**src/rtl/bcd_7seg_scan_driver.sv**
```systemverilog
// bcd_7seg_scan_driver: time-multiplexed common-anode 7-segment driver
// for NUM_DIGITS packed BCD digits, with per-frame snapshot and
// leading-zero blanking.
// Ports:
//   clk         rising-edge clock
//   reset       synchronous active-high reset
//   digits_in   packed BCD, digit k = [4k+3:4k], digit 0 least significant
//   blank_lz    1 = blank leading zeros (sampled once per frame)
//   seg         segments {g,f,e,d,c,b,a}
//   an          one-hot digit enable, bit k = digit k
//   frame_start one-cycle pulse when a new snapshot is taken
module bcd_7seg_scan_driver #(
  parameter int NUM_DIGITS     = 4,
  parameter int REFRESH_DIV    = 50000,
  parameter bit SEG_ACTIVE_LOW = 1'b1,
  parameter bit AN_ACTIVE_LOW  = 1'b1
) (
  input  logic                    clk,
  input  logic                    reset,
  input  logic [4*NUM_DIGITS-1:0] digits_in,
  input  logic                    blank_lz,
  output logic [6:0]              seg,
  output logic [NUM_DIGITS-1:0]   an,
  output logic                    frame_start
);

  localparam int PW = $clog2(REFRESH_DIV);
  localparam int IW = (NUM_DIGITS > 1) ? $clog2(NUM_DIGITS) : 1;

  localparam logic [PW-1:0] P_LAST = PW'(REFRESH_DIV - 1);
  localparam logic [IW-1:0] I_LAST = IW'(NUM_DIGITS - 1);

  localparam logic [6:0] SEG_OFF =
    SEG_ACTIVE_LOW ? 7'h7F : 7'h00;
  localparam logic [NUM_DIGITS-1:0] AN_OFF =
    AN_ACTIVE_LOW ? {NUM_DIGITS{1'b1}} : {NUM_DIGITS{1'b0}};

  logic [PW-1:0]           r_presc;
  logic [IW-1:0]           r_idx;
  logic [4*NUM_DIGITS-1:0] r_shadow;
  logic                    r_blank_q;

  logic                  w_tick;
  logic                  w_wrap;
  logic                  w_acc;
  logic [NUM_DIGITS-1:0] w_lz;
  logic [NUM_DIGITS-1:0] w_blank_mask;
  logic [NUM_DIGITS-1:0] w_an_hot;
  logic [3:0]            w_dig;
  logic                  w_blk;
  logic [6:0]            w_seg_hi;

  function automatic logic [6:0] f_decode(
    input logic [3:0] d
  );
    logic [6:0] s;
    case (d)
      4'd0:    s = 7'h3F;
      4'd1:    s = 7'h06;
      4'd2:    s = 7'h5B;
      4'd3:    s = 7'h4F;
      4'd4:    s = 7'h66;
      4'd5:    s = 7'h6D;
      4'd6:    s = 7'h7D;
      4'd7:    s = 7'h07;
      4'd8:    s = 7'h7F;
      4'd9:    s = 7'h6F;
      default: s = 7'h40;
    endcase
    return s;
  endfunction

  assign w_tick = (r_presc == P_LAST);
  assign w_wrap = (r_idx == I_LAST);

  // w_lz[k]: digit k and every digit above it are zero.
  // Digit 0 is never blanked so an all-zero value shows "0".
  always_comb begin
    w_acc = 1'b1;
    w_lz  = '0;
    for (int k = NUM_DIGITS - 1; k >= 0; k--) begin
      w_acc   = w_acc && (r_shadow[4*k +: 4] == 4'd0);
      w_lz[k] = w_acc;
    end
    w_blank_mask    = w_lz & {NUM_DIGITS{r_blank_q}};
    w_blank_mask[0] = 1'b0;
  end

  always_comb begin
    w_an_hot = '0;
    for (int k = 0; k < NUM_DIGITS; k++) begin
      w_an_hot[k] = (r_idx == IW'(k));
    end
  end

  assign w_dig    = r_shadow[{r_idx, 2'b00} +: 4];
  assign w_blk    = w_blank_mask[r_idx];
  assign w_seg_hi = w_blk ? 7'h00 : f_decode(w_dig);

  always_ff @(posedge clk) begin
    if (reset) begin
      r_presc     <= '0;
      r_idx       <= '0;
      r_shadow    <= '0;
      r_blank_q   <= 1'b0;
      frame_start <= 1'b0;
      an          <= AN_OFF;
      seg         <= SEG_OFF;
    end else begin
      frame_start <= 1'b0;
      if (w_tick) begin
        r_presc <= '0;
        r_idx   <= w_wrap ? '0 : r_idx + IW'(1);
        // Snapshot only at the frame boundary so a frame never tears.
        if (w_wrap) begin
          r_shadow    <= digits_in;
          r_blank_q   <= blank_lz;
          frame_start <= 1'b1;
        end
      end else begin
        r_presc <= r_presc + PW'(1);
      end
      an  <= AN_ACTIVE_LOW ? ~w_an_hot : w_an_hot;
      seg <= SEG_ACTIVE_LOW ? ~w_seg_hi : w_seg_hi;
    end
  end

endmodule

```
**config.mk**
```make
export PLATFORM = ihp-sg13g2
export DESIGN_NAME = bcd_7seg_scan_driver
export DESIGN_NICKNAME = d
export VERILOG_FILES = /design/src/rtl/bcd_7seg_scan_driver.sv
export SDC_FILE = /design/constraint.sdc
export NUM_CORES = 1
export LEC_CHECK = 0
export BUFFER_PORTS_ARGS = -buffer_cell sg13g2_buf_2
export CAP_MARGIN = 40
export CORE_ASPECT_RATIO = 0.75
export CORE_UTILIZATION = 45
export CTS_CLUSTER_SIZE = 6
export DETAILED_ROUTE_END_ITERATION = 12
export PLACE_DENSITY = 0.8
export SLEW_MARGIN = 25
export SYNTH_ARGS = -nofsm -noshare
export SYNTH_HDL_FRONTEND = slang
export SYNTH_SLANG_ARGS = --single-unit
```
**constraint.sdc**
```tcl
create_clock -name clk -period 1.4 [get_ports clk]
set_clock_uncertainty 0.15 [all_clocks]
set_input_delay 0.21 -clock clk [delete_from_list [all_inputs] [get_ports clk]]
set_output_delay 0.21 -clock clk [all_outputs]
set_load 0.02 [all_outputs]
```
**ihp-sg13g2_excerpts/config.mk**
```make
# Excerpt of ihp-sg13g2/config.mk
# A value set with ?= is a default, which the design's own settings replace.
export DONT_USE_CELLS += \
sg13g2_lgcp_1 \
sg13g2_sighold \
sg13g2_slgcp_1 \
sg13g2_dfrbp_2
export MIN_ROUTING_LAYER    ?= Metal2
export MAX_ROUTING_LAYER    ?= Metal5
```
**ihp-sg13g2_excerpts/tech.lef**
```lef
# Excerpt of ihp-sg13g2/lef/sg13g2_tech.lef
LAYER Metal1
  TYPE ROUTING ;
  DIRECTION HORIZONTAL ;
  PITCH 0.42 ;
  WIDTH 0.16 ;
END Metal1
LAYER Metal2
  TYPE ROUTING ;
  DIRECTION VERTICAL ;
  PITCH 0.48 ;
  WIDTH 0.20 ;
END Metal2
LAYER Metal3
  TYPE ROUTING ;
  DIRECTION HORIZONTAL ;
  PITCH 0.42 ;
  WIDTH 0.20 ;
END Metal3
LAYER Metal4
  TYPE ROUTING ;
  DIRECTION VERTICAL ;
  PITCH 0.48 ;
  WIDTH 0.20 ;
END Metal4
LAYER Metal5
  TYPE ROUTING ;
  DIRECTION HORIZONTAL ;
  PITCH 0.42 ;
  WIDTH 0.20 ;
END Metal5
# Excerpt of ihp-sg13g2/lef/sg13g2_stdcell.lef
SITE CoreSite
  CLASS CORE ;
  SIZE 0.48 BY 3.78 ;
END CoreSite
```
**ihp-sg13g2_excerpts/setRC.tcl**
```tcl
# Excerpt of ihp-sg13g2/setRC.tcl
# Resistance in kohm and capacitance in pF, per um of wire. Final timing uses extracted values instead.
set_layer_rc -layer Metal2 -resistance 2.53519E-03 -capacitance 1.69121E-04
set_layer_rc -layer Metal3 -resistance 1.54329E-03 -capacitance 1.82832E-04
set_layer_rc -layer Metal4 -resistance 6.31424E-04 -capacitance 1.66454E-04
set_layer_rc -layer Metal5 -resistance 6.84051E-04 -capacitance 8.57431E-05
set_wire_rc -signal -resistance 2.07259E-03 -capacitance 1.73072E-04
set_wire_rc -clock -resistance 2.48603E-03 -capacitance 1.44812E-04
```
**ihp-sg13g2_excerpts/cells.lib**
```liberty
/* Excerpt of the cell library that the flow read, with its values unchanged. Cells: for some kinds
   of gate, the type with the most total area after synthesis of run 1. It also covers part of the
   worst setup path after layout of run 1. Delay tables are given for some arcs of that path. Of an
   arc's conditions, only those that set its delay on the path are kept. Other cells, attributes and
   tables are omitted. */
/* ihp-sg13g2/lib/sg13g2_stdcell_typ_1p20V_25C.lib */
library (sg13g2_stdcell_typ_1p20V_25C) {
  delay_model : table_lookup;
  capacitive_load_unit (1,pf);
  leakage_power_unit : "1pW";
  time_unit : "1ns";
  voltage_unit : "1V";
  input_threshold_pct_fall : 50;
  input_threshold_pct_rise : 50;
  nom_temperature : 25;
  nom_voltage : 1.2;
  output_threshold_pct_fall : 50;
  output_threshold_pct_rise : 50;
  slew_lower_threshold_pct_fall : 20;
  slew_lower_threshold_pct_rise : 20;
  slew_upper_threshold_pct_fall : 80;
  slew_upper_threshold_pct_rise : 80;
  operating_conditions (sg13g2_stdcell_typ_1p20V_25C) {
    process : 1;
    temperature : 25;
    voltage : 1.2;
  }
  lu_table_template (TIMING_DELAY_7x7ds1) {
    variable_1 : input_net_transition;
    variable_2 : total_output_net_capacitance;
  }
  cell (sg13g2_buf_4) {
    area : 14.5152;
    pin (X) {
      direction : "output";
      function : "A";
      max_capacitance : 1.2;
      timing () {
        related_pin : "A";
        timing_sense : positive_unate;
        timing_type : combinational;
        cell_fall (TIMING_DELAY_7x7ds1) {
          index_1 ("0.0186, 0.0966, 0.174, 0.3294, 0.6408, 1.263, 2.5074");
          index_2 ("0.001, 0.0936, 0.156, 0.2592, 0.432, 0.72, 1.2");
          values ( \
            "0.0624446, 0.126646, 0.162059, 0.219971, 0.3164, 0.47678, 0.744084", \
            "0.0998451, 0.165055, 0.200625, 0.258456, 0.354944, 0.515315, 0.782426", \
            "0.124525, 0.191821, 0.227359, 0.285247, 0.381483, 0.541902, 0.809068", \
            "0.159644, 0.231784, 0.267445, 0.325087, 0.421314, 0.581694, 0.848629", \
            "0.206049, 0.287523, 0.324136, 0.381138, 0.476863, 0.636349, 0.903047", \
            "0.260422, 0.356317, 0.393672, 0.451581, 0.546171, 0.704788, 0.970741", \
            "0.316414, 0.433542, 0.476436, 0.536923, 0.632485, 0.792146, 1.05667" \
          );
        }
      }
    }
    pin (A) {
      direction : "input";
      capacitance : 0.00370215;
    }
  }
  cell (sg13g2_dfrbpq_1) {
    area : 48.9888;
    cell_leakage_power : 510.516;
    pin (Q) {
      direction : "output";
      function : "IQ";
      max_capacitance : 0.3;
    }
    pin (CLK) {
      direction : "input";
      capacitance : 0.00276968;
    }
    pin (D) {
      direction : "input";
      capacitance : 0.00141962;
    }
    pin (RESET_B) {
      direction : "input";
      capacitance : 0.00508666;
    }
    ff (IQ,IQN) {
      clear : "RESET_B'";
      clocked_on : "CLK";
      next_state : "D";
    }
  }
  cell (sg13g2_mux2_1) {
    area : 18.144;
    cell_leakage_power : 246.339;
    pin (X) {
      direction : "output";
      function : "(!S*A0)+(S*A1)";
      max_capacitance : 0.3;
      timing () {
        related_pin : "S";
        timing_sense : negative_unate;
        timing_type : combinational;
        when : "(A0 * !A1)";
        cell_rise (TIMING_DELAY_7x7ds1) {
          index_1 ("0.0186, 0.0966, 0.174, 0.3294, 0.6408, 1.263, 2.5074");
          index_2 ("0.001, 0.0234, 0.039, 0.0648, 0.108, 0.18, 0.3");
          values ( \
            "0.115562, 0.184804, 0.228487, 0.300162, 0.420002, 0.619189, 0.950864", \
            "0.148863, 0.218209, 0.261906, 0.333675, 0.453421, 0.652689, 0.984593", \
            "0.169573, 0.238893, 0.282511, 0.354227, 0.473924, 0.673092, 1.00505", \
            "0.198968, 0.268352, 0.312032, 0.383808, 0.503451, 0.702602, 1.03451", \
            "0.239616, 0.309238, 0.352924, 0.424786, 0.544443, 0.743686, 1.07545", \
            "0.291374, 0.361519, 0.405289, 0.477068, 0.596893, 0.796155, 1.12786", \
            "0.354329, 0.426147, 0.46997, 0.541779, 0.661602, 0.861093, 1.19323" \
          );
        }
      }
    }
    pin (A0) {
      direction : "input";
      capacitance : 0.00278055;
    }
    pin (A1) {
      direction : "input";
      capacitance : 0.00288461;
    }
    pin (S) {
      direction : "input";
      capacitance : 0.00505031;
    }
  }
  cell (sg13g2_nand2_1) {
    area : 7.2576;
    cell_leakage_power : 81.2456;
    pin (Y) {
      direction : "output";
      function : "!(A*B)";
      max_capacitance : 0.3;
    }
    pin (A) {
      direction : "input";
      capacitance : 0.00288593;
    }
    pin (B) {
      direction : "input";
      capacitance : 0.00297812;
    }
  }
  cell (sg13g2_nor2_1) {
    area : 7.2576;
    cell_leakage_power : 82.9235;
    pin (Y) {
      direction : "output";
      function : "!(A+B)";
      max_capacitance : 0.3;
    }
    pin (A) {
      direction : "input";
      capacitance : 0.00304068;
    }
    pin (B) {
      direction : "input";
      capacitance : 0.00291906;
    }
  }
  cell (sg13g2_nor2b_2) {
    area : 12.7008;
    pin (Y) {
      direction : "output";
      function : "!(A+!B_N)";
      max_capacitance : 0.6;
      timing () {
        related_pin : "B_N";
        timing_sense : positive_unate;
        timing_type : combinational;
        cell_rise (TIMING_DELAY_7x7ds1) {
          index_1 ("0.0186, 0.0966, 0.174, 0.3294, 0.6408, 1.263, 2.5074");
          index_2 ("0.001, 0.0468, 0.078, 0.1296, 0.216, 0.36, 0.6");
          values ( \
            "0.0785573, 0.213982, 0.30378, 0.452294, 0.700361, 1.11411, 1.80351", \
            "0.116584, 0.252127, 0.34221, 0.490906, 0.739416, 1.15316, 1.84362", \
            "0.14183, 0.278166, 0.368214, 0.51686, 0.765546, 1.17908, 1.86885", \
            "0.178896, 0.316831, 0.406917, 0.555457, 0.803968, 1.21797, 1.90772", \
            "0.230183, 0.372619, 0.462722, 0.611102, 0.859727, 1.27363, 1.96328", \
            "0.299348, 0.451771, 0.541562, 0.690273, 0.938432, 1.35275, 2.04218", \
            "0.39223, 0.563752, 0.653312, 0.801278, 1.05065, 1.46385, 2.15312" \
          );
        }
      }
    }
    pin (A) {
      direction : "input";
      capacitance : 0.00567165;
    }
    pin (B_N) {
      direction : "input";
      capacitance : 0.00268047;
    }
  }
  cell (sg13g2_xnor2_1) {
    area : 14.5152;
    cell_leakage_power : 194.767;
    pin (Y) {
      direction : "output";
      function : "!(A^B)";
      max_capacitance : 0.3;
    }
    pin (A) {
      direction : "input";
      capacitance : 0.00562179;
    }
    pin (B) {
      direction : "input";
      capacitance : 0.00508831;
    }
  }
}
```
The excerpt's cells in the synthesized netlist of run 1

Cells by type:

| library cell     | number | total area (um^2) |
|---|---|---|
| dfrbpq_1         | 47     | 2302.5 |
| mux2_1           | 17     | 308.4 |
| nor2_1           | 25     | 181.4 |
| xnor2_1          | 9      | 130.6 |
| nand2_1          | 15     | 108.9 |
| buf_4            | 2      | 29.0 |
| other types (20) | 90     | 1005.1 |
| total            | 205    | 4066.0 |

Cell delays on the worst setup path of the routed design of run 1

With extracted wires. A load is pins plus wire; the timer also models wire resistance, so a delay can differ from the table's value at that load.

Path type: register -> register
Clock arrival at the launching flip-flop: 0.2289 ns

Arcs:

| library cell | pins     | transitions  | input wire delay (ns) | input transition (ns) | fanout | load (pF) | arc delay (ns) |
|---|---|---|---|---|---|---|---|
| dfrbpq_1     | CLK to Q | rise to rise | 0.0000                | 0.0423                | 2      | 0.0071    | 0.1855 |
| nand4_1      | D to Y   | rise to fall | 0.0000                | 0.0391                | 1      | 0.0044    | 0.1164 |
| buf_2        | A to X   | fall to fall | 0.0000                | 0.0874                | 2      | 0.0129    | 0.1092 |
| nor4_2       | D to Y   | fall to rise | 0.0002                | 0.0337                | 2      | 0.0110    | 0.1276 |
| nand4_1      | B to Y   | rise to fall | 0.0001                | 0.1520                | 1      | 0.0046    | 0.1408 |
| buf_4        | A to X   | fall to fall | 0.0000                | 0.1109                | 4      | 0.0228    | 0.1197 |
| buf_4        | A to X   | fall to fall | 0.0003                | 0.0340                | 6      | 0.0391    | 0.0960 |
| mux2_1       | S to X   | fall to rise | 0.0005                | 0.0435                | 1      | 0.0046    | 0.1375 |
| nor2b_2      | B_N to Y | rise to rise | 0.0000                | 0.0388                | 1      | 0.0036    | 0.0960 |

Arrival: 1.3590 ns
Data required time: 1.3619 ns
Path slack: 0.0029 ns

==> summary.md, run 1 <==
| Metric | Value |
|---|---|
| Status | finished clean |
| Hold Path Class | in -> reg |
| RSZ-0062 raised after global routing | true |
| Sequential Area | 0.00231 mm² |
| CTS tree | done |
| Worst setup path class | reg -> reg |
| Worst VDD drop | 5.27 mV |
| Top-count cell post-synth | dfrbpq_1 |
| # fillers | 457 |
| Pin count of the biggest net entering global routing | 9 |
| Post-Syn Area | 0.00407 mm² |
| Fin cells | 315 |
| Worst path depth | 8 |
| Worst path max stage delay | 0.19 ns |
| CP max FO | 6 |
| DRT Pass-1 Iters | 4 |
| CTS Buf Count | 9 |
| Placed Instance Area | slightly below 0.005 mm² |
| CP Capture Type | flip-flop |
| Synth cell count leaders | dfrbpq_1 (47), nor2_1 (25), nor2b_1 (19) |
| Relative slew slack | 91.2% |
| Max cap viols | 0 |
| Total Power | 2.41 mW |
| Yosys top cell by area | dfrbpq_1 |
| Tmin final | 1.40 ns |
| 1st-iter DRT viols | 125 |
| Final net count | 335 |
| Antenna diodes | 0 |
| Initial antenna violation count | 0 |
| Synth Area per Inst | 19.8 µm² |
| Placer Congestion | 0.488 |
| Share of layout cells above drive strength 1 | 20.0% |
| Top cells by area, synth | dfrbpq_1 (57%), mux2_1 (7.6%), nor2_1 (4.5%) |
| Routed Antenna Nets | 0 |
| Vias in the first global route | 1708 |
| Crit path buffers/inverters | 3 |
| Hold WS | 0.0807 ns |
| Fmax | 716 MHz |
| Placed cell count | 298 |
| Pins over their fanout limit | 0 |
| Top Family by Delay on Critical Path | simple AND/OR/NAND/NOR gates |
| Core Region | ~0.0087 mm² |
| Clk Latency, worst-skew pair | 0.23 ns |
| Final Instance Area | 0.00510 mm² |
| Clock transition at path regs | 0.05 ns |
| Setup-failing EPs final | 0 |
| Chip height | between 100 and 150 µm |
| Htree depth | 3 |
| # rows | 21 |
| Detailed Route WL | 6.68 mm |
| Seq cells post-synth | 47 |
| DR WL/cell | 21.2 µm |
| IO Port Bufs | 30 |
| Worst Hold Depth | 3 |
| Max-slew violation count | 0 |
| CP Data Arrival Time | between 1 and 1.5 ns |
| Total number of yosys warnings | 1 |
| First-pass GRT wire length | 10.7 mm |
| Setup crit start kind | flip-flop |
| Critical-path top delay cell | dfrbpq_1 |
| Primary flip-flop cell chosen by synthesis mapping | dfrbpq_1 |
| Die area | between 0.015 and 0.02 mm² |
| Yosys cell types | 26 |
| Total track usage | ~5.7% |
| Starting Density | 46.8% |
| Chip width | 145 µm |
| Post-Synthesis Cells | between 200 and 250 |
| Worst-Margin Slew | ~0.22 ns |
| Post-synth top area share | 56.6% |
| Maximum clock path buffer count | 2 |
| # DRC | 0 |
| DP HPWL | 5.08 mm |
| Top Ports | 31 |
| Cell Chain, Critical Path | nand4_1, buf_2, nor4_2, nand4_1, buf_4, buf_4, mux2_1, nor2b_2 |
| Fin crit share | 99.8% |
| Tap cells | 0 |
| Vias per cell | 5.22 |
| Place WS | -0.0683 ns |
| PwrDens | between 400 and 500 mW/mm² |
| Worst R2R Path Depth | 8 |
| Clock sink count | 47 |
| Final Hold Vio Count | 0 |
| CP Data Required Time | between 1 and 1.5 ns |
| Root Buffer | buf_4 |
| Seq/Total Area, Yosys | 56.6% |
| Multi-input combinational cell area | 0.00168 mm² |
| Setup WS post-layout | 0.00293 ns |
| Grt ovf | 0 |
| Area Overhead vs Synth | 25.5% |
| DR vias | 1643 |
| Leakage Power | 249 nW |
-- state kept, by name (all words and copies together), names as in the netlist --
name         cells
r_presc         16
r_shadow        16
seg              7
an               4
r_idx            2
frame_start      1
r_blank_q        1
-- where the power goes --
part / switching [mW] / internal (mW) / total [mW]
logic: 0.0486 / 0.0327 / 0.0813
clock network: 0.285 / 0.238 / 0.523
registers: 0.00332 / 1.81 / 1.81
total: 0.337 / 2.08 / 2.41
-- kinds of logic after synthesis --
| logic type | count (synthesis) | synth area share [%] |
|---|---|---|
| AOI/OAI and AO/OA | 11 | 2.63 |
| xor gates and xnor gates | 18 | 6.43 |
| buffers and inverters | 15 | 3.30 |
| DFF | 47 | 56.6 |
| muxes | 21 | 11.3 |
| other | 1 | 0.178 |
| and+or+nand+nor | 92 | 19.5 |
-- final timing paths --
path	start	to	slack, ns
max	r_presc[0]	r_shadow[11]	0.003
min reg2reg	r_idx[0]	an[3]	0.19
min	digits_in[14]	r_shadow[14]	0.08
max reg2reg	r_presc[0]	r_shadow[11]	0.003
-- through the flow --
step,utilization (%),setup TNS (ns)
floorplan,-,0
global placement,55.4,-0.396
detailed placement,55.4,-0.796
CTS,57.5,0
global route,58.7,-1.64
finish,58.7,0
-- routing by layer --
| layer | global-route usage [%] | wire length [µm] | up-vias |
|---|---|---|---|
| Metal5 | 0 | 0 | - |
| Metal4 | 0 | 147 | 0 |
| Metal3 | 9.41 | 3140 | 24 |
| Metal2 | 13.8 | 3400 | 711 |
| Metal1 | - | - | 908 |
-- worst reg2reg max path: cells and delay by family, from the launching register on --
family | cells | stage delay [ns]
flip-flops | 1 | 0.19
buffers and inverters | 3 | 0.33
AND/OR/NAND/NOR | 4 | 0.49
multiplexers | 1 | 0.14
-- layout by cell type, fill, tap and decap left out, types with 3 or more instances in the layout --
master,netlist,final
a21oi_1,4,4
buf_1,7,22
buf_2,1,35
buf_4,2,13
dfrbpq_1,47,45
inv_1,4,5
mux2_1,17,17
mux4_1,4,4
nand2_1,15,14
nand2b_1,6,6
nand3_1,8,8
nand4_1,4,4
nor2_1,25,25
nor2b_1,19,15
nor2b_2,0,4
nor4_1,6,3
nor4_2,1,4
o21ai_1,5,5
or2_1,5,4
tiehi,1,47
xnor2_1,9,9
xor2_1,9,9
-- what timing repair did --
item	in CTS	in global routing
hold endpoints to repair	0	2
endpoints found under the setup margin	22	32
hold buffers	0	2
pin swaps	3	3
setup buffers	3	2
resized for setup	2	16
-- layout make-up --
cell class              count  area share, %
flip-flops and latches     47           45.2
clock buffers               9           2.56
repair buffers             65           12.1
tie cells                  47           6.69
multi-input cells         142           33.0
inverters                   4          0.427
clock inverters             1          0.107
Note: power is estimated with default switching activity, not from simulation.
==> inputs of run 2 (changes only) <==
- PLACE_DENSITY: 0.8 -> 0.77
- clock period: 1.4 -> 1.5 ns (I/O delays scaled with it)
==> run 2 against run 1 <==
  * Sequential power down 7%
  * Routed wire length shrank 11%
  * Sequential share of layout area increased by 1.2 points
  * Power shrank 7.0%
  * Cell count decreased by 3.8%
  * Combinational power shrank 15%
  * First-iteration DRC count shrank 39%
  * Global-route usage down 0.46 points
  * Via count down 6.8%
  * Die area unchanged
  * Largest cell class unchanged
==> summary.md, run 2 (same netlist as run 1, synthesis figures left out) <==
| Metric | Value |
|---|---|
| Largest regs | r_presc (16), r_shadow (16), seg (7) |
| Wire length on Metal2 | 3.07 mm |
| Worst Hold Depth | 2 |
| Area Overhead vs Synth | 22.3% |
| Max-slew violation count | 0 |
| Final Hold Vio Count | 0 |
| Antenna diodes | 0 |
| Hold WS | 0.0120 ns |
| Maximum clock path buffer count | 2 |
| Final net count | 323 |
| Total track usage | 5.21% |
| Relative slew slack | roughly nine tenths |
| RSZ-0062 raised after global routing | true |
| # DRC | 0 |
| Clock sink count | 47 |
| Chip width | 145 µm |
| Root Buffer | buf_4 |
| Worst setup path class | reg -> reg |
| DR WL/cell | 19.6 µm |
| Placed cell count | 290 |
| Tmin final | 1.42 ns |
| IO Port Bufs | 30 |
| DRT Pass-1 Iters | 4 |
| Grt ovf | 0 |
| Internal power | 1.94 mW |
| Worst-Margin Slew | about 0.25 ns |
| Most common cell after layout, fill and taps aside | tiehi |
| Switching share of total power | approximately 14% |
| Starting Density | 46.8% |
| Hold Buf Count CTS | 0 |
| Commonest non-fill, non-tap cells in the layout | tiehi (47), dfrbpq_1 (44), buf_2 (30) |
| CP Data Arrival Time | about 1.4 ns |
| Layer with the highest usage | Metal2 |
| Fin cells | 303 |
| Max cap viols | 0 |
| Clock Power Share | 21.6% |
| PwrDens | 451 mW/mm² |
| Pin count of the biggest net entering global routing | 9 |
| Leakage Power | 254 nW |
| Clock transition at path regs | approximately 0.050 ns |
| Worst VDD drop | around 4.3 mV |
| DP HPWL | between 4 and 5 mm |
| Detailed Route WL | 5.95 mm |
| CTS Buf Count | 9 |
| Setup-failing EPs final | 0 |
| Combinational power share | 3.1% |
| WL Metal4 | 28 µm |
| Initial antenna violation count | 0 |
| Hold Path Class | in -> reg |
| CP Data Required Time | around 1.5 ns |
| Fin crit share | 94.9% |
| Core Region | 0.00869 mm² |
| Net Switching | a little over 300 µW |
| Status | finished clean |
| CP max FO | 7 |
| Fmax | 702 MHz |
| Vias per cell | 5.05 |
| Metal3 Use GR | 8.94% |
| Clk Latency, worst-skew pair | 0.23 ns |
| First-pass GRT wire length | 9.92 mm |
| Die area | approximately 0.017 mm² |
| Worst R2R Path Depth | 7 |
| Share of layout cells above drive strength 1 | 16.5% |
| Sequential power share | 75.3% |
| CTS tree | done |
| Setup crit start kind | flip-flop |
| Pins over their fanout limit | 0 |
| Vias in the first global route | 1694 |
| Grt Metal4 use | 0% |
| Tap cells | 0 |
| Placer Congestion | just under 0.5 |
| Htree depth | 3 |
| Metal3 routed WL | between 2 and 3 mm |
| Routed Antenna Nets | 0 |
| Top Ports | 31 |
| CP Capture Type | flip-flop |
| Metal2 track demand over resource | 12.3% |
| DR vias | 1531 |
| Chip height | 117 µm |
| # rows | 21 |
| 1st-iter DRT viols | 76 |
run 2: path summary, 6_finish.rpt:
check	startpoint	endpoint	slack (ns)
min	reset	r_presc[5]	0.01
min reg2reg	r_presc[15]	r_presc[15]	0.18
max reg2reg	r_presc[0]	r_shadow[15]	0.08
max	r_presc[0]	r_shadow[15]	0.08
run 2: cell type report:
| type | count | area [µm²] |
|---|---|---|
| Fill cell | 472 | 3720 |
| Sequential cell | 47 | 2310 |
| Clock inverter | 1 | 5.44 |
| Timing Repair Buffer | 53 | 517 |
| Inverter | 4 | 21.8 |
| Clock buffer | 9 | 131 |
| Multi-Input combinational cell | 142 | 1650 |
| Tie cell | 47 | 341 |
run 2: power by group through the flow:
| stage | sequential (mW) | combinational [mW] | clock (mW) |
|---|---|---|---|
| 5_1_grt | 1.69 | 0.0787 | 0.554 |
| 6_report | 1.69 | 0.0693 | 0.485 |
| 3_3_place_gp | 1.71 | 0.0675 | 0 |
| 4_1_cts | 1.69 | 0.0684 | 0.506 |
| 3_5_place_dp | 1.71 | 0.0678 | 0 |
| 2_1_floorplan | 1.72 | 0.0285 | 0 |
run 2: critical path, stage by stage (launching register included):
cell      delay (ns)
dfrbpq_1        0.20
nand4_1         0.17
nor4_2          0.15
nand4_1         0.17
buf_8           0.14
buf_4           0.09
mux2_1          0.14
nor2b_2         0.10
run 2: per-layer routing:
metal	part of all wire, %	vias to the layer above
Metal5	0	-
Metal4	0.47	0
Metal3	48	9
Metal2	52	640
Metal1	-	882
run 2: per-stage QoR:
stage | setup TNS (ns) | cell area (µm²) | total power, mW | setup slack (ns) | util [%]
2_1_floorplan | 0 | 4400 | 1.75 | 0.108 | -
3_3_place_gp | 0 | 4760 | 1.78 | 0.0434 | 54.8
3_5_place_dp | 0 | 4760 | 1.78 | 0.0120 | 54.8
4_1_cts | 0 | 4900 | 2.26 | 0.00382 | 56.4
5_1_grt | -0.315 | 4970 | 2.32 | -0.0442 | 57.2
6_report | 0 | 4970 | 2.24 | 0.0763 | 57.2
run 2: what timing repair did:
| action | in CTS | in global routing |
|---|---|---|
| cloned | 0 | 0 |
| gates resized for setup | 0 | 7 |
| hold endpoints to repair | 0 | 0 |
| endpoints found under the setup margin | 12 | 23 |
| setup buffers | 0 | 3 |
| pin swaps | 2 | 2 |
==> inputs of run 3 (changes only) <==
- ABC_CLOCK_PERIOD_IN_PS: not set -> 1300
- PLACE_DENSITY: 0.77 -> 0.8
- clock period: 1.5 -> 1.3 ns (I/O delays scaled with it)
==> run 3 against run 2 <==
  * The flow now finishes with violations (setup timing)
  * Register-to-register slack got worse by 0.12 ns
  * Cell count increased by 9.9%
  * Critical endpoint is now r_shadow[9]
  * Critical path depth stayed put
  * Clock power is 28% higher
  * Routed wire length rose by 9.6%
  * Critical path type unchanged
==> summary.md, run 3 (same netlist as run 1, synthesis figures left out) <==
| Metric | Value |
|---|---|
| Pin count of the biggest net entering global routing | 9 |
| Maximum clock path buffer count | 2 |
| DR vias | 1653 |
| Starting Density | 46.8% |
| CP Data Required Time | between 1 and 1.5 ns |
| Hold EP | r_shadow[5] |
| Initial antenna violation count | 0 |
| Clock transition at path regs | 0.05 ns |
| Cell Chain, Critical Path | nand4_1, nor4_2, nand4_1, buf_4, buf_8, mux2_1, nor2b_1 |
| FF-to-FF setup slack | -0.04 ns |
| Routed Antenna Nets | 0 |
| CP max FO | 8 |
| Chip height | 117 µm |
| Placed Instance Area | about 0.0049 mm² |
| RSZ-0062 raised after global routing | true |
| Detailed Route WL | between 6 and 7 mm |
| Top Family by Delay on Critical Path | simple AND/OR/NAND/NOR gates |
| Worst-Margin Slew | 0.223 ns |
| Worst VDD drop | approximately 6.3 mV |
| DR WL/cell | 19.6 µm |
| Root Buffer | buf_4 |
| # rows | 21 |
| CP Capture Type | flip-flop |
| Final net count | 347 |
| Hold Path Class | in -> reg |
| Top Ports | 31 |
| Combinational power share | 3.4% |
| CTS Buf Count | 9 |
| Chip width | 145 µm |
| Pins over their fanout limit | 0 |
| Final Hold Vio Count | 0 |
| Leakage Power | around 240 nW |
| PwrDens | 508 mW/mm² |
| Total track usage | between 5 and 6% |
| Vias per cell | 4.96 |
| Worst path max stage delay | ~0.19 ns |
| Clk Latency, worst-skew pair | between 0.2 and 0.25 ns |
| CTS tree | done |
| Setup WS post-layout | -0.0435 ns |
| Vias in the first global route | 1780 |
| Die area | between 0.015 and 0.02 mm² |
| Fin crit share | 103% |
| Fmax | roughly 740 MHz |
| DRT Pass-1 Iters | 4 |
| Clock Power Share | about a quarter |
| Largest regs | r_presc (16), r_shadow (16), seg (7) |
| Most common cell after layout, fill and taps aside | tiehi |
| Worst Hold Depth | 3 |
| Net Switching | 370 µW |
| Crit path buffers/inverters | 2 |
| Commonest non-fill, non-tap cells in the layout | tiehi (47), buf_1 (45), dfrbpq_1 (44) |
| Tmin final | approximately 1.3 ns |
| # DRC | 0 |
| Worst hold path startpoint | digits_in[5] |
| Antenna diodes | 0 |
| Core Region | 0.00869 mm² |
| Multi-input combinational cell area | 0.00169 mm² |
| Placer Congestion | 0.487 |
| Area Overhead vs Synth | 28.7% |
| Grt ovf | 0 |
| Max cap viols | 0 |
| First-pass GRT wire length | 10.8 mm |
| Tap cells | 0 |
| Internal power | 2.29 mW |
| 1st-iter DRT viols | 79 |
| Sequential Area | 0.00231 mm² |
| # fillers | 461 |
| Setup-failing EPs final | 18 |
| Max-slew violation count | 0 |
| Most used cell, CP | nand4_1 |
| Final Instance Area | 0.00523 mm² |
| Htree depth | 3 |
| Setup crit start kind | flip-flop |
| Worst setup path class | reg -> reg |
| Reg2reg end | r_shadow[9] |
| Hold WS | 0.0695 ns |
| R2R Path Start | r_presc[1] |
| Sequential power share | 73.3% |
| Failing checks | setup timing |
| Worst R2R Path Depth | 7 |
| Share of layout cells above drive strength 1 | 18.3% |
| Critical-path top delay cell | dfrbpq_1 |
| Clock sink count | 47 |
| IO Port Bufs | 30 |
| Status | complete, but fails checks |
| Relative slew slack | 91.1% |
| Switching share of total power | 13.9% |
| DP HPWL | 4.99 mm |
| CP Data Arrival Time | between 1 and 1.5 ns |
| Fin util | between 60 and 70% |
[run 3: cell types whose count changed in the layout (fill, tap and decap cells not counted), moves of 2 or more]
cell,previous run,this run
nor2b_2,1,6
buf_8,2,4
buf_1,19,45
nor2b_1,18,13
buf_2,30,32
[run 3: worst max-delay path by stage]
stage	start	end	slack [ns]	cells after the start
after floorplan	r_presc[0]	r_shadow[12]	-0.03	8
after global placement	r_presc[3]	r_shadow[13]	-0.03	7
after detailed placement	r_presc[3]	r_presc[15]	-0.09	6
after CTS	r_presc[1]	r_shadow[9]	-0.07	7
after global routing	r_presc[1]	r_shadow[9]	-0.17	7
final	r_presc[1]	r_shadow[9]	-0.04	7
[run 3: worst register-to-register path, stage delays in order, from the launching register on]
cell and delay [ns]:
dfrbpq_1 0.19, nand4_1 0.16, nor4_2 0.14, nand4_1 0.14
buf_4 0.12, buf_8 0.09, mux2_1 0.13, nor2b_1 0.10
[run 3: timing repair]
action | in CTS | in global routing
setup buffers | 2 | 8
gates resized for setup | 4 | 12
setup endpoints to repair | 27 | 33
hold buffers | 1 | 0
pin swaps | 1 | 5
hold endpoints to repair | 1 | 0
[run 3: layer usage]
layer / global-route usage, % / wire (µm) / up-vias
Metal5: 0 / 0 / -
Metal4: 0 / 39 / 0
Metal3: 9.30 / 3000 / 21
Metal2: 13.5 / 3480 / 696
Metal1: - / - / 936
[run 3: metrics by stage]
step                      setup TNS [ns]  worst slack (ns)  std cells  power, mW
after global routing               -3.42            -0.166        333       2.75
after floorplan                   -0.263           -0.0263        251       2.02
final                             -0.478           -0.0435        333       2.66
after detailed placement          -0.822           -0.0863        307       2.05
after CTS                         -0.845           -0.0703        326       2.67
after global placement            -0.223           -0.0275        307       2.05
[run 3: power groups by stage]
| stage | Sequential (mW) | Clock, mW | Combinational, mW |
|---|---|---|---|
| floorplan | 1.98 | 0 | 0.0329 |
| global placement | 1.97 | 0 | 0.0773 |
| detailed placement | 1.97 | 0 | 0.0793 |
| CTS | 1.95 | 0.641 | 0.0833 |
| global route | 1.95 | 0.704 | 0.103 |
| finish | 1.95 | 0.621 | 0.0902 |
[run 3: cell type report]
type	instances	area share, %
Sequential cell	47	44.1
Clock buffer	15	3.33
Multi-Input combinational cell	142	32.2
Timing Repair Buffer	77	13.3
Tie cell	47	6.52
Inverter	4	0.416
Clock inverter	1	0.104
